--- src/rtl/fence_seq.sv ---
// -----------------------------------------------------------------------------
// fence_seq
// Fence sequencer for the issue stage. Accepts one FENCE / FENCE.I at a time,
// waits for the integer and load/store pipes to drain and then, for FENCE.I,
// runs the D-cache writeback flush, the I-cache invalidate and a fetch
// redirect to pc + FENCEI_STEP before reporting completion to issue.
//
// Ports:
//   clk, rst_n            clock (rising edge), asynchronous active-low reset
//   pipe_flush            branch/trap flush, aborts the current request
//   req_valid/req_fencei/req_pc
//                         fence at head of issue, sampled on accept
//   req_done              one-cycle completion pulse to issue
//   busy                  high whenever the sequencer is not idle
//   drain_done            IP and LSP pipes are empty
//   dm_flush_req/resp     D-cache flush handshake (level req, pulse resp)
//   im_invalidate_req/resp
//                         I-cache invalidate handshake (level req, pulse resp)
//   if_pc_override        one-cycle fetch redirect strobe
//   if_new_pc             redirect target, valid with if_pc_override
// All outputs are registered; no input reaches an output combinationally.
// -----------------------------------------------------------------------------
module fence_seq #(
   parameter int XLEN        = 64,
   parameter int FENCEI_STEP = 4
) (
   input  logic            clk,
   input  logic            rst_n,
   input  logic            pipe_flush,
   input  logic            req_valid,
   input  logic            req_fencei,
   input  logic [XLEN-1:0] req_pc,
   output logic            req_done,
   output logic            busy,
   input  logic            drain_done,
   output logic            dm_flush_req,
   input  logic            dm_flush_resp,
   output logic            im_invalidate_req,
   input  logic            im_invalidate_resp,
   output logic            if_pc_override,
   output logic [XLEN-1:0] if_new_pc
);

   localparam logic [XLEN-1:0] STEP = XLEN'(FENCEI_STEP);

   typedef enum logic [2:0] {
      ST_IDLE   = 3'd0,
      ST_DRAIN  = 3'd1,
      ST_DFLUSH = 3'd2,
      ST_IINV   = 3'd3,
      ST_REDIR  = 3'd4,
      ST_DONE   = 3'd5
   } state_t;

   state_t          state_r;
   state_t          state_nxt_s;
   logic [XLEN-1:0] pc_r;
   logic            fencei_r;
   logic            abort_r;
   logic            abort_nxt_s;
   logic            accept_s;
   logic            dm_ack_s;
   logic            im_ack_s;

   logic            busy_r;
   logic            req_done_r;
   logic            dm_req_r;
   logic            im_req_r;
   logic            ovr_r;
   logic [XLEN-1:0] new_pc_r;

   logic            busy_nxt_s;
   logic            req_done_nxt_s;
   logic            dm_req_nxt_s;
   logic            im_req_nxt_s;
   logic            ovr_nxt_s;
   logic [XLEN-1:0] new_pc_nxt_s;

   // State, captured request and abort flag registers.
   always_ff @(posedge clk or negedge rst_n) begin
      if (!rst_n) begin
         state_r  <= ST_IDLE;
         pc_r     <= {XLEN{1'b0}};
         fencei_r <= 1'b0;
         abort_r  <= 1'b0;
      end else begin
         state_r <= state_nxt_s;
         abort_r <= abort_nxt_s;
         if (accept_s) begin
            pc_r     <= req_pc;
            fencei_r <= req_fencei;
         end else begin
            pc_r     <= pc_r;
            fencei_r <= fencei_r;
         end
      end
   end

   // Next-state and abort tracking.
   always_comb begin
      state_nxt_s = state_r;
      abort_nxt_s = abort_r;
      accept_s    = 1'b0;
      // A response only counts while its own request is asserted, so stray
      // pulses (or an early invalidate response during the flush) are dropped.
      dm_ack_s    = dm_flush_resp & dm_req_r;
      im_ack_s    = im_invalidate_resp & im_req_r;
      case (state_r)
         ST_IDLE: begin
            abort_nxt_s = 1'b0;
            if (req_valid && !pipe_flush) begin
               accept_s    = 1'b1;
               state_nxt_s = ST_DRAIN;
            end else begin
               state_nxt_s = ST_IDLE;
            end
         end
         ST_DRAIN: begin
            if (pipe_flush) begin
               state_nxt_s = ST_IDLE;
            end else if (drain_done) begin
               state_nxt_s = fencei_r ? ST_DFLUSH : ST_DONE;
            end else begin
               state_nxt_s = ST_DRAIN;
            end
         end
         ST_DFLUSH: begin
            // The flush is never cancelled; a flush only remembers the abort.
            if (pipe_flush) begin
               abort_nxt_s = 1'b1;
            end else begin
               abort_nxt_s = abort_r;
            end
            if (dm_ack_s) begin
               state_nxt_s = ST_IINV;
            end else begin
               state_nxt_s = ST_DFLUSH;
            end
         end
         ST_IINV: begin
            if (im_ack_s) begin
               // A flush arriving together with the response still aborts.
               if (abort_r || pipe_flush) begin
                  state_nxt_s = ST_IDLE;
                  abort_nxt_s = 1'b0;
               end else begin
                  state_nxt_s = ST_REDIR;
                  abort_nxt_s = 1'b0;
               end
            end else begin
               state_nxt_s = ST_IINV;
               abort_nxt_s = abort_r | pipe_flush;
            end
         end
         ST_REDIR: begin
            state_nxt_s = ST_DONE;
         end
         ST_DONE: begin
            state_nxt_s = ST_IDLE;
         end
         default: begin
            state_nxt_s = ST_IDLE;
            abort_nxt_s = 1'b0;
         end
      endcase
   end

   // Output decode from the next state so every output is a plain flop.
   always_comb begin
      busy_nxt_s     = (state_nxt_s != ST_IDLE);
      dm_req_nxt_s   = (state_nxt_s == ST_DFLUSH);
      im_req_nxt_s   = (state_nxt_s == ST_IINV);
      ovr_nxt_s      = (state_nxt_s == ST_REDIR);
      req_done_nxt_s = (state_nxt_s == ST_DONE);
      if (state_nxt_s == ST_REDIR) begin
         new_pc_nxt_s = pc_r + STEP;
      end else begin
         new_pc_nxt_s = new_pc_r;
      end
   end

   // Output registers.
   always_ff @(posedge clk or negedge rst_n) begin
      if (!rst_n) begin
         busy_r     <= 1'b0;
         req_done_r <= 1'b0;
         dm_req_r   <= 1'b0;
         im_req_r   <= 1'b0;
         ovr_r      <= 1'b0;
         new_pc_r   <= {XLEN{1'b0}};
      end else begin
         busy_r     <= busy_nxt_s;
         req_done_r <= req_done_nxt_s;
         dm_req_r   <= dm_req_nxt_s;
         im_req_r   <= im_req_nxt_s;
         ovr_r      <= ovr_nxt_s;
         new_pc_r   <= new_pc_nxt_s;
      end
   end

   assign busy              = busy_r;
   assign req_done          = req_done_r;
   assign dm_flush_req      = dm_req_r;
   assign im_invalidate_req = im_req_r;
   assign if_pc_override    = ovr_r;
   assign if_new_pc         = new_pc_r;

endmodule

--- config.mk ---
export PLATFORM = ihp-sg13g2
export DESIGN_NAME = fence_seq
export DESIGN_NICKNAME = d
export VERILOG_FILES = /design/src/rtl/fence_seq.sv
export SDC_FILE = /design/constraint.sdc
export NUM_CORES = 1
export LEC_CHECK = 0
export BUFFER_PORTS_ARGS = -buffer_cell sg13g2_buf_1
export CAP_MARGIN = 20
export CORE_AREA = 20 20 246 204
export DETAILED_ROUTE_END_ITERATION = 6
export DIE_AREA = 0 0 266 224
export GPL_TIMING_DRIVEN = 1
export PLACE_DENSITY = 0.58
export SYNTH_ARGS = -nofsm -noshare
export SYNTH_HDL_FRONTEND = slang
export SYNTH_SLANG_ARGS = --single-unit
--- constraint.sdc ---
create_clock -name clk -period 1.6 [get_ports clk]
set_input_delay 0.08 -clock clk [delete_from_list [all_inputs] [get_ports clk]]
set_output_delay 0.08 -clock clk [all_outputs]
set_load 0.02 [all_outputs]
==> Word-level counts from Yosys, hierarchy flattened <==
Index checks and enable logic that the tools add are counted.
{ "classes": {"addsub": 1, "eq_ne": 10, "n_mux": 13, "bitwise": 4, "n_reduce_logical": 7} }
{ "ops": {"columns": ["op", "count"], "rows": [
  ["$add A64 B3 Y64 const B", 1],
  ["$mux W3", 5],
  ["$pmux W3 S5", 1],
  ["$eq A3 B2 Y1 const B", 4],
  ["$eq A3 B3 Y1 const B", 4],
  ["$mux W1", 6],
  ["$eq A3 B1 Y1 const B", 1],
  ["$logic_not A3 Y1", 1],
  ["$pmux W1 S3", 1],
  ["$reduce_bool A3 Y1", 1],
  ["$reduce_or A3 Y1", 1],
  ["$and A1 B1 Y1", 2],
  ["$ne A2 B2 Y1 const B", 1],
  ["$reduce_and A2 Y1", 1],
  ["$logic_and A1 B1 Y1", 1],
  ["$logic_not A1 Y1", 1],
  ["$logic_or A1 B1 Y1", 1],
  ["$not A1 Y1", 1],
  ["$or A1 B1 Y1", 1]
]} }
{ "totals": {"ff_bits": 138, "in_bits": 72, "output_inout_bits": 69, "elab_cells": 45} }

==> Longest topological paths before layout <==
Gate-level depths: netlist (run 1).
{ "depth": {"depth_word": 5, "depth_mapped": 9} }

==> Worst setup path before layout (run 1) <==
Ideal clock, no wire load.
{ "synth_path": {"path_kind": "register to register", "from": "register pc_r[29]", "to": "register new_pc_r[61] (netlist: if_new_pc[61])", "setup_time_ns": 0.119, "arrival_time_ns": 1.247, "slack_ns": 0.234, "stages_incl_launch_ff": 9, "synth_period_minus_slack_ns": 1.366, "cell_sequence": "dfrbpq_1 -> nand4_1 -> buf_4 -> or4_1 -> buf_4 -> or4_1 -> buf_4 -> or4_1 -> nand3_1"} }
{ "synth_via": {"elab_chain_cells": 1} }
{ "synth_lines": {"columns": ["element", "line", "rtl"], "rows": [
  ["start, declared", "57", "logic [XLEN-1:0] pc_r;"],
  ["start signal, assigned", "83", "pc_r <= {XLEN{1'b0}};"],
  ["start signal, assigned", "90", "pc_r <= req_pc;"],
  ["start signal, assigned", "93", "pc_r <= pc_r;"],
  ["$add A64 B3 Y64", "176", "new_pc_nxt_s = pc_r + STEP;"],
  ["end signal, assigned", "190", "new_pc_r <= {XLEN{1'b0}};"],
  ["end signal, assigned", "197", "new_pc_r <= new_pc_nxt_s;"],
  ["end, declared", "70", "logic [XLEN-1:0] new_pc_r;"]
]} }
No other way between the ends.
A chain may end at the register's enable or synchronous reset.

==> Final worst setup path (run 1) <==
{ "layout_path": {"from": "register pc_r[32]", "to": "register new_pc_r[55] (netlist: if_new_pc[55])"} }
Same word-level chain as after synthesis.

==> out/qor.yml, run 1 <==
route:
  avgViaCountPerCell: 5.72
  dr_total_vias: 5393
  detail_route.wl_per_cell_microns: 28.9
  drt-pass1-iter-count: 4
  drtIter0Drc: 187
  drt-total-wl_microns: 27200
  ant_nets: 0
  post-route-drc-count: 0
floorplan:
  tap_cells: 0
  io_pins: 141
  start_util: 0.302
  fp.coreArea_sq_um: 40100
  die-height_microns: 224
  die-area_sq_um: 59600
  num_rows: 47
  die_w_microns: 266
finish:
  finalInstanceArea_sq_um: 16200
  finalNonFillerCells: 943
  final_common_cell: "buf_1"
  layout.nets: 1007
  final_cell_mix: "buf_1 (220), dfrbpq_1 (136), nand2_1 (83), dlygate4sd3_1 (70), mux2_1 (68)"
  syn2layout_area_growth_pct: 34.0
  drive_gt1_frac: 0.0933
  diodes: 0
synthesis:
  yosysSeqAreaShare: 0.558
  ys_seq_elements: 138
  syn_nets: 695
  synth_top_flop_cell: "dfrbpq_1"
  synth_cells: 623
  syn_area_sq_um: 12100
  yosysWarnings: 1
  synth_xor_area_frac: 0.0588
  synth_simple_gate_area_share: 0.174
  synth_compound_area_frac: 0.0540
  synth_comb_area_leader: "simple AND/OR/NAND/NOR gates"
  synthMuxAreaShare: 0.102
  ys_types: 29
  synth_area_per_cell_sq_um: 19.4
clock_tree:
  cts-root-buf: "buf_8"
  cts_tree: "built"
  cts-buffers-inserted: 49
  cts_max_path_buffers: 3
  clk_pin_slew_ns: 0.03
  h-tree-depth: 5
  clk_latency_ns: 0.37
  cts_sinks: 138
setup_path:
  r2r_cells: 8
  worstPathArrival_ns: 1.73
  crit_fanout: 7
  reg2reg_from: "pc_r[32]$_DFFE_PN0P_"
  cp-startpoint: "pc_r[32]$_DFFE_PN0P_"
  critPathKind: "reg2reg"
  startpoint_type: "flip-flop"
  crit_end: "if_new_pc[55]$_DFFE_PN0P_"
  r2r-end: "if_new_pc[55]$_DFFE_PN0P_"
  crit_path_end_kind: "flip-flop"
  r2r_slack_ns: 0.11
  required_ns: 1.84
timing:
  hold_slack_ns: 0.236
  period_share: 0.931
  drv_fanout: 1
  rsz0062_at_grt: "yes"
  max_freq_mhz: 671
  slew_headroom: 0.886
  fin_setup_tns_ns: 0
  worst_slew_pin_slew_ns: 0.287
  fin_crit_ns: 1.49
  finalSetupViolCount: 0
  finalMaxSlewViolations: 0
  clock_skew_ns: 0.00553
  hold_viol: 0
grt:
  grt_pass1_vias: 5911
  antenna_found_initial: 0
  grt_pass1_wl_microns: 41700
  grt_max_degree: 17
  overflow: 0
  grt_usage: 0.0609
status:
  status: "finished, violations left"
  violations: "max-fanout violations"
placed_design:
  hpwl_microns: 20900
  post_dp_cell_area_sq_um: 13400
  io_buffers: 140
  routabilityCongestion: 0.517
  placed_cells: 809
worst_hold_path:
  hp-class: "in2async"
run:
  maxCapViolations: 0
power:
  p_leak_nw: 1610
  p_per_area_nw_per_um2: 809
  ir_drop_mv: 10.1
## final cells by class
| class | count | area (sq um) |
|---|---|---|
| clock buffer | 49 | 1500 |
| inverter | 15 | 83.5 |
| timing repair buffer | 316 | 3020 |
| multi-input combinational | 415 | 4790 |
| clock inverter | 10 | 54.4 |
| sequential | 138 | 6760 |
| fill | 2426 | 23900 |
## power by group
part	internal [W]	switching (W)	total, W
Combinational	0.00116	0.000979	0.00214
Clock	0.00298	0.00127	0.00425
Sequential	0.00611	0.000620	0.00673
Total	0.0103	0.00287	0.0131
## cell families (layout without fill, tap and decap cells)
logic type	count (synthesis)	count (layout)
AND/OR/NAND/NOR	227	227
buffers and inverters	70	390
multiplexers	68	68
flip-flops	138	138
XOR/XNOR	49	49
AO/OA/AOI/OAI	71	71
## synth_stat cells, types with 12 or more instances
cell | instances | share of area
and2_1 | 17 | 0.013
buf_1 | 22 | 0.013
buf_2 | 22 | 0.016
dfrbpq_1 | 138 | 0.56
inv_1 | 14 | 0.0063
mux2_1 | 68 | 0.10
nand2_1 | 83 | 0.050
nand3_1 | 30 | 0.022
nand4_1 | 23 | 0.021
nor3_1 | 12 | 0.0090
nor4_1 | 17 | 0.015
o21ai_1 | 64 | 0.048
xnor2_1 | 31 | 0.037
xor2_1 | 18 | 0.022
## state kept, by name, summed over array words and instances (netlist names)
signal             cells
abort_r                1
dm_flush_req           1
pc_r                  64
if_new_pc             64
req_done               1
fencei_r               1
im_invalidate_req      1
busy                   1
if_pc_override         1
state_r                3
## layer usage
metal / routed length (microns) / part of all wire / GRT usage
Metal5: 0 / 0 / 0
Metal2: 13900 / 0.51 / 0.138
Metal3: 13100 / 0.48 / 0.108
Metal4: 201 / 0.0074 / 0.000214
## worst max-delay path: stages (launching register included)
cell and delay, ns:
dfrbpq_1 0.21, nand4_1 0.14, buf_4 0.11, or4_1 0.20, buf_1 0.19, nor4_2 0.16, buf_2 0.15, nand4_1 0.13
nand3_1 0.07
## worst min-delay path by stage
stage | cells past startpoint | endpoint | slack (ns) | start
2_1_floorplan | 0 | abort_r$_DFFE_PN0P_ | 0.18 | rst_n
3_3_place_gp | 2 | if_new_pc[7]$_DFFE_PN0P_ | 0.27 | if_new_pc[7]$_DFFE_PN0P_
3_5_place_dp | 2 | pc_r[30]$_DFFE_PN0P_ | 0.27 | req_pc[30]
4_1_cts | 3 | pc_r[40]$_DFFE_PN0P_ | 0.24 | req_pc[40]
5_1_grt | 3 | pc_r[47]$_DFFE_PN0P_ | 0.24 | req_pc[47]
6_report | 2 | if_new_pc[61]$_DFFE_PN0P_ | 0.24 | rst_n
## through the flow
| step | total power, W | worst slack [ns] | utilization |
|---|---|---|---|
| 2_1_floorplan | 0.00823 | 0.234 | - |
| 3_3_place_gp | 0.00878 | 0.0245 | 0.334 |
| 3_5_place_dp | 0.00880 | -0.111 | 0.334 |
| 4_1_cts | 0.0132 | 0.0266 | 0.402 |
| 5_1_grt | 0.0137 | -0.0295 | 0.405 |
| 6_report | 0.0131 | 0.110 | 0.405 |
## timing repair
item,in CTS,in global routing
endpoints found under the setup margin,7,23
gates resized for setup,0,16
pin swaps,3,6
hold buffers,70,0
setup buffers,3,2
endpoints found under the hold margin,72,0
Power figures use the tool's default switching activity.
==> run 2: changes to the inputs <==
--- a/config.mk
+++ b/config.mk
@@ -7,11 +7,14 @@
 export LEC_CHECK = 0
 export BUFFER_PORTS_ARGS = -buffer_cell sg13g2_buf_1
 export CAP_MARGIN = 20
+export CELL_PAD_IN_SITES_DETAIL_PLACEMENT = 1
+export CELL_PAD_IN_SITES_GLOBAL_PLACEMENT = 1
 export CORE_AREA = 20 20 246 204
 export DETAILED_ROUTE_END_ITERATION = 6
 export DIE_AREA = 0 0 266 224
 export GPL_TIMING_DRIVEN = 1
-export PLACE_DENSITY = 0.58
+export PLACE_DENSITY = 0.66
+export SLEW_MARGIN = 20
 export SYNTH_ARGS = -nofsm -noshare
 export SYNTH_HDL_FRONTEND = slang
 export SYNTH_SLANG_ARGS = --single-unit
==> out/qor.yml, run 2 (same netlist as run 1, synthesis figures left out) <==
placed_design:
  post_dp_cell_area_sq_um: 13400
  io_buffers: 140
  hpwl_microns: 21900
  placed_cells: 807
  routabilityCongestion: 0.522
route:
  avgViaCountPerCell: 5.81
  route.metal3.wl_microns: 13200
  wl_metal4_microns: 204
  drtIter0Drc: 160
  metal2Wirelength_microns: 15300
  post-route-drc-count: 0
  drt-total-wl_microns: 28700
  drt-pass1-iter-count: 4
  dr_total_vias: 5505
  detail_route.wl_per_cell_microns: 30.3
  ant_nets: 0
setup_path:
  cp-startpoint: "pc_r[31]$_DFFE_PN0P_"
  crit_end: "if_new_pc[57]$_DFFE_PN0P_"
  worstPathArrival_ns: 1.72
  r2r-end: "if_new_pc[57]$_DFFE_PN0P_"
  required_ns: 1.84
  startpoint_type: "flip-flop"
  crit_fanout: 7
  r2r_cells: 7
  reg2reg_from: "pc_r[31]$_DFFE_PN0P_"
  r2r_slack_ns: 0.12
  critPathKind: "reg2reg"
  crit_path_end_kind: "flip-flop"
floorplan:
  io_pins: 141
  die-area_sq_um: 59600
  start_util: 0.302
  die-height_microns: 224
  num_rows: 47
  fp.coreArea_sq_um: 40100
  die_w_microns: 266
  tap_cells: 0
finish:
  layout.nets: 1011
  drive_gt1_frac: 0.0908
  fin_util: 0.404
  diodes: 0
  finalNonFillerCells: 947
  finalInstanceArea_sq_um: 16200
  final_cell_mix: "buf_1 (226), dfrbpq_1 (131), nand2_1 (83), dlygate4sd3_1 (70), mux2_1 (68)"
  final_common_cell: "buf_1"
  syn2layout_area_growth_pct: 33.9
timing:
  finalSetupViolCount: 0
  drv_fanout: 1
  fin_setup_tns_ns: 0
  hold_viol: 0
  max_freq_mhz: 675
  clock_skew_ns: 0.00986
  period_share: 0.926
  worst_slew_pin_slew_ns: 0.318
  fin_crit_ns: 1.48
  slew_headroom: 0.873
  finalMaxSlewViolations: 0
grt:
  grt_pass1_wl_microns: 43500
  grt_max_degree: 17
  grt_usage: 0.0636
  antenna_found_initial: 0
  overflow: 0
  grt_pass1_vias: 6114
clock_tree:
  cts_sinks: 138
  clk_latency_ns: 0.37
  cts_max_path_buffers: 3
  h-tree-depth: 5
  cts_tree: "built"
  cts-buffers-inserted: 49
  cts-root-buf: "buf_8"
  clk_pin_slew_ns: 0.03
status:
  violations: "max-fanout violations"
  status: "finished, violations left"
power:
  p_leak_nw: 1540
  ir_drop_mv: 15.5
  p_total_w: 0.0132
  p_per_area_nw_per_um2: 812
worst_hold_path:
  hp-class: "in2reg"
run:
  maxCapViolations: 0
==> run 2: routing by layer <==
metal | part of all wire | GRT usage | vias up
Metal5 | 0 | 0 | -
Metal4 | 0.0071 | 0.00128 | 0
Metal3 | 0.46 | 0.107 | 17
Metal2 | 0.53 | 0.150 | 2568
Metal1 | - | - | 2920
==> run 2: critical path, cell delays in order, from the launching register on <==
cell and delay (ns):
dfrbpq_1 0.21, nand4_1 0.18, or4_1 0.26, buf_1 0.16
nor4_2 0.20, buf_4 0.16, nand4_1 0.12, nand4_1 0.07
==> run 2: worst min-delay path by stage <==
stage / from / to / slack [ns] / cells past startpoint
finish: req_pc[39] / pc_r[39]$_DFFE_PN0P_ / 0.26 / 3
global route: req_pc[47] / pc_r[47]$_DFFE_PN0P_ / 0.23 / 3
CTS: req_pc[19] / pc_r[19]$_DFFE_PN0P_ / 0.23 / 3
detailed placement: req_fencei / fencei_r$_DFFE_PN0P_ / 0.27 / 2
global placement: if_new_pc[14]$_DFFE_PN0P_ / if_new_pc[14]$_DFFE_PN0P_ / 0.27 / 2
floorplan: rst_n / abort_r$_DFFE_PN0P_ / 0.18 / 0
==> run 2: layout make-up <==
type	instances	area [sq um]
inverter	15	83.5
fill	2675	23900
sequential	138	6770
timing repair buffer	320	3060
clock inverter	10	54.4
clock buffer	49	1500
multi-input combinational	415	4730
==> run 2: per-stage QoR <==
stage               worst slack [ns]  hold slack (ns)
global route                -0.00173            0.229
finish                         0.119            0.263
floorplan                      0.234            0.177
CTS                          0.00153            0.231
detailed placement            0.0234            0.273
global placement              0.0323            0.270
==> run 2: report_power, final <==
| group | switching [W] | total [W] | internal [W] |
|---|---|---|---|
| sequential | 0.000613 | 0.00673 | 0.00612 |
| clock | 0.00128 | 0.00426 | 0.00298 |
| combinational | 0.000997 | 0.00216 | 0.00116 |
| total | 0.00289 | 0.0132 | 0.0103 |
==> run 2: timing repair <==
item / in CTS / in global routing
endpoints found under the setup margin: 2 / 26
pin swaps: 1 / 6
gates resized for setup: 1 / 14
setup buffers: 0 / 11
hold buffers: 70 / 0
hold endpoints to repair: 70 / 0
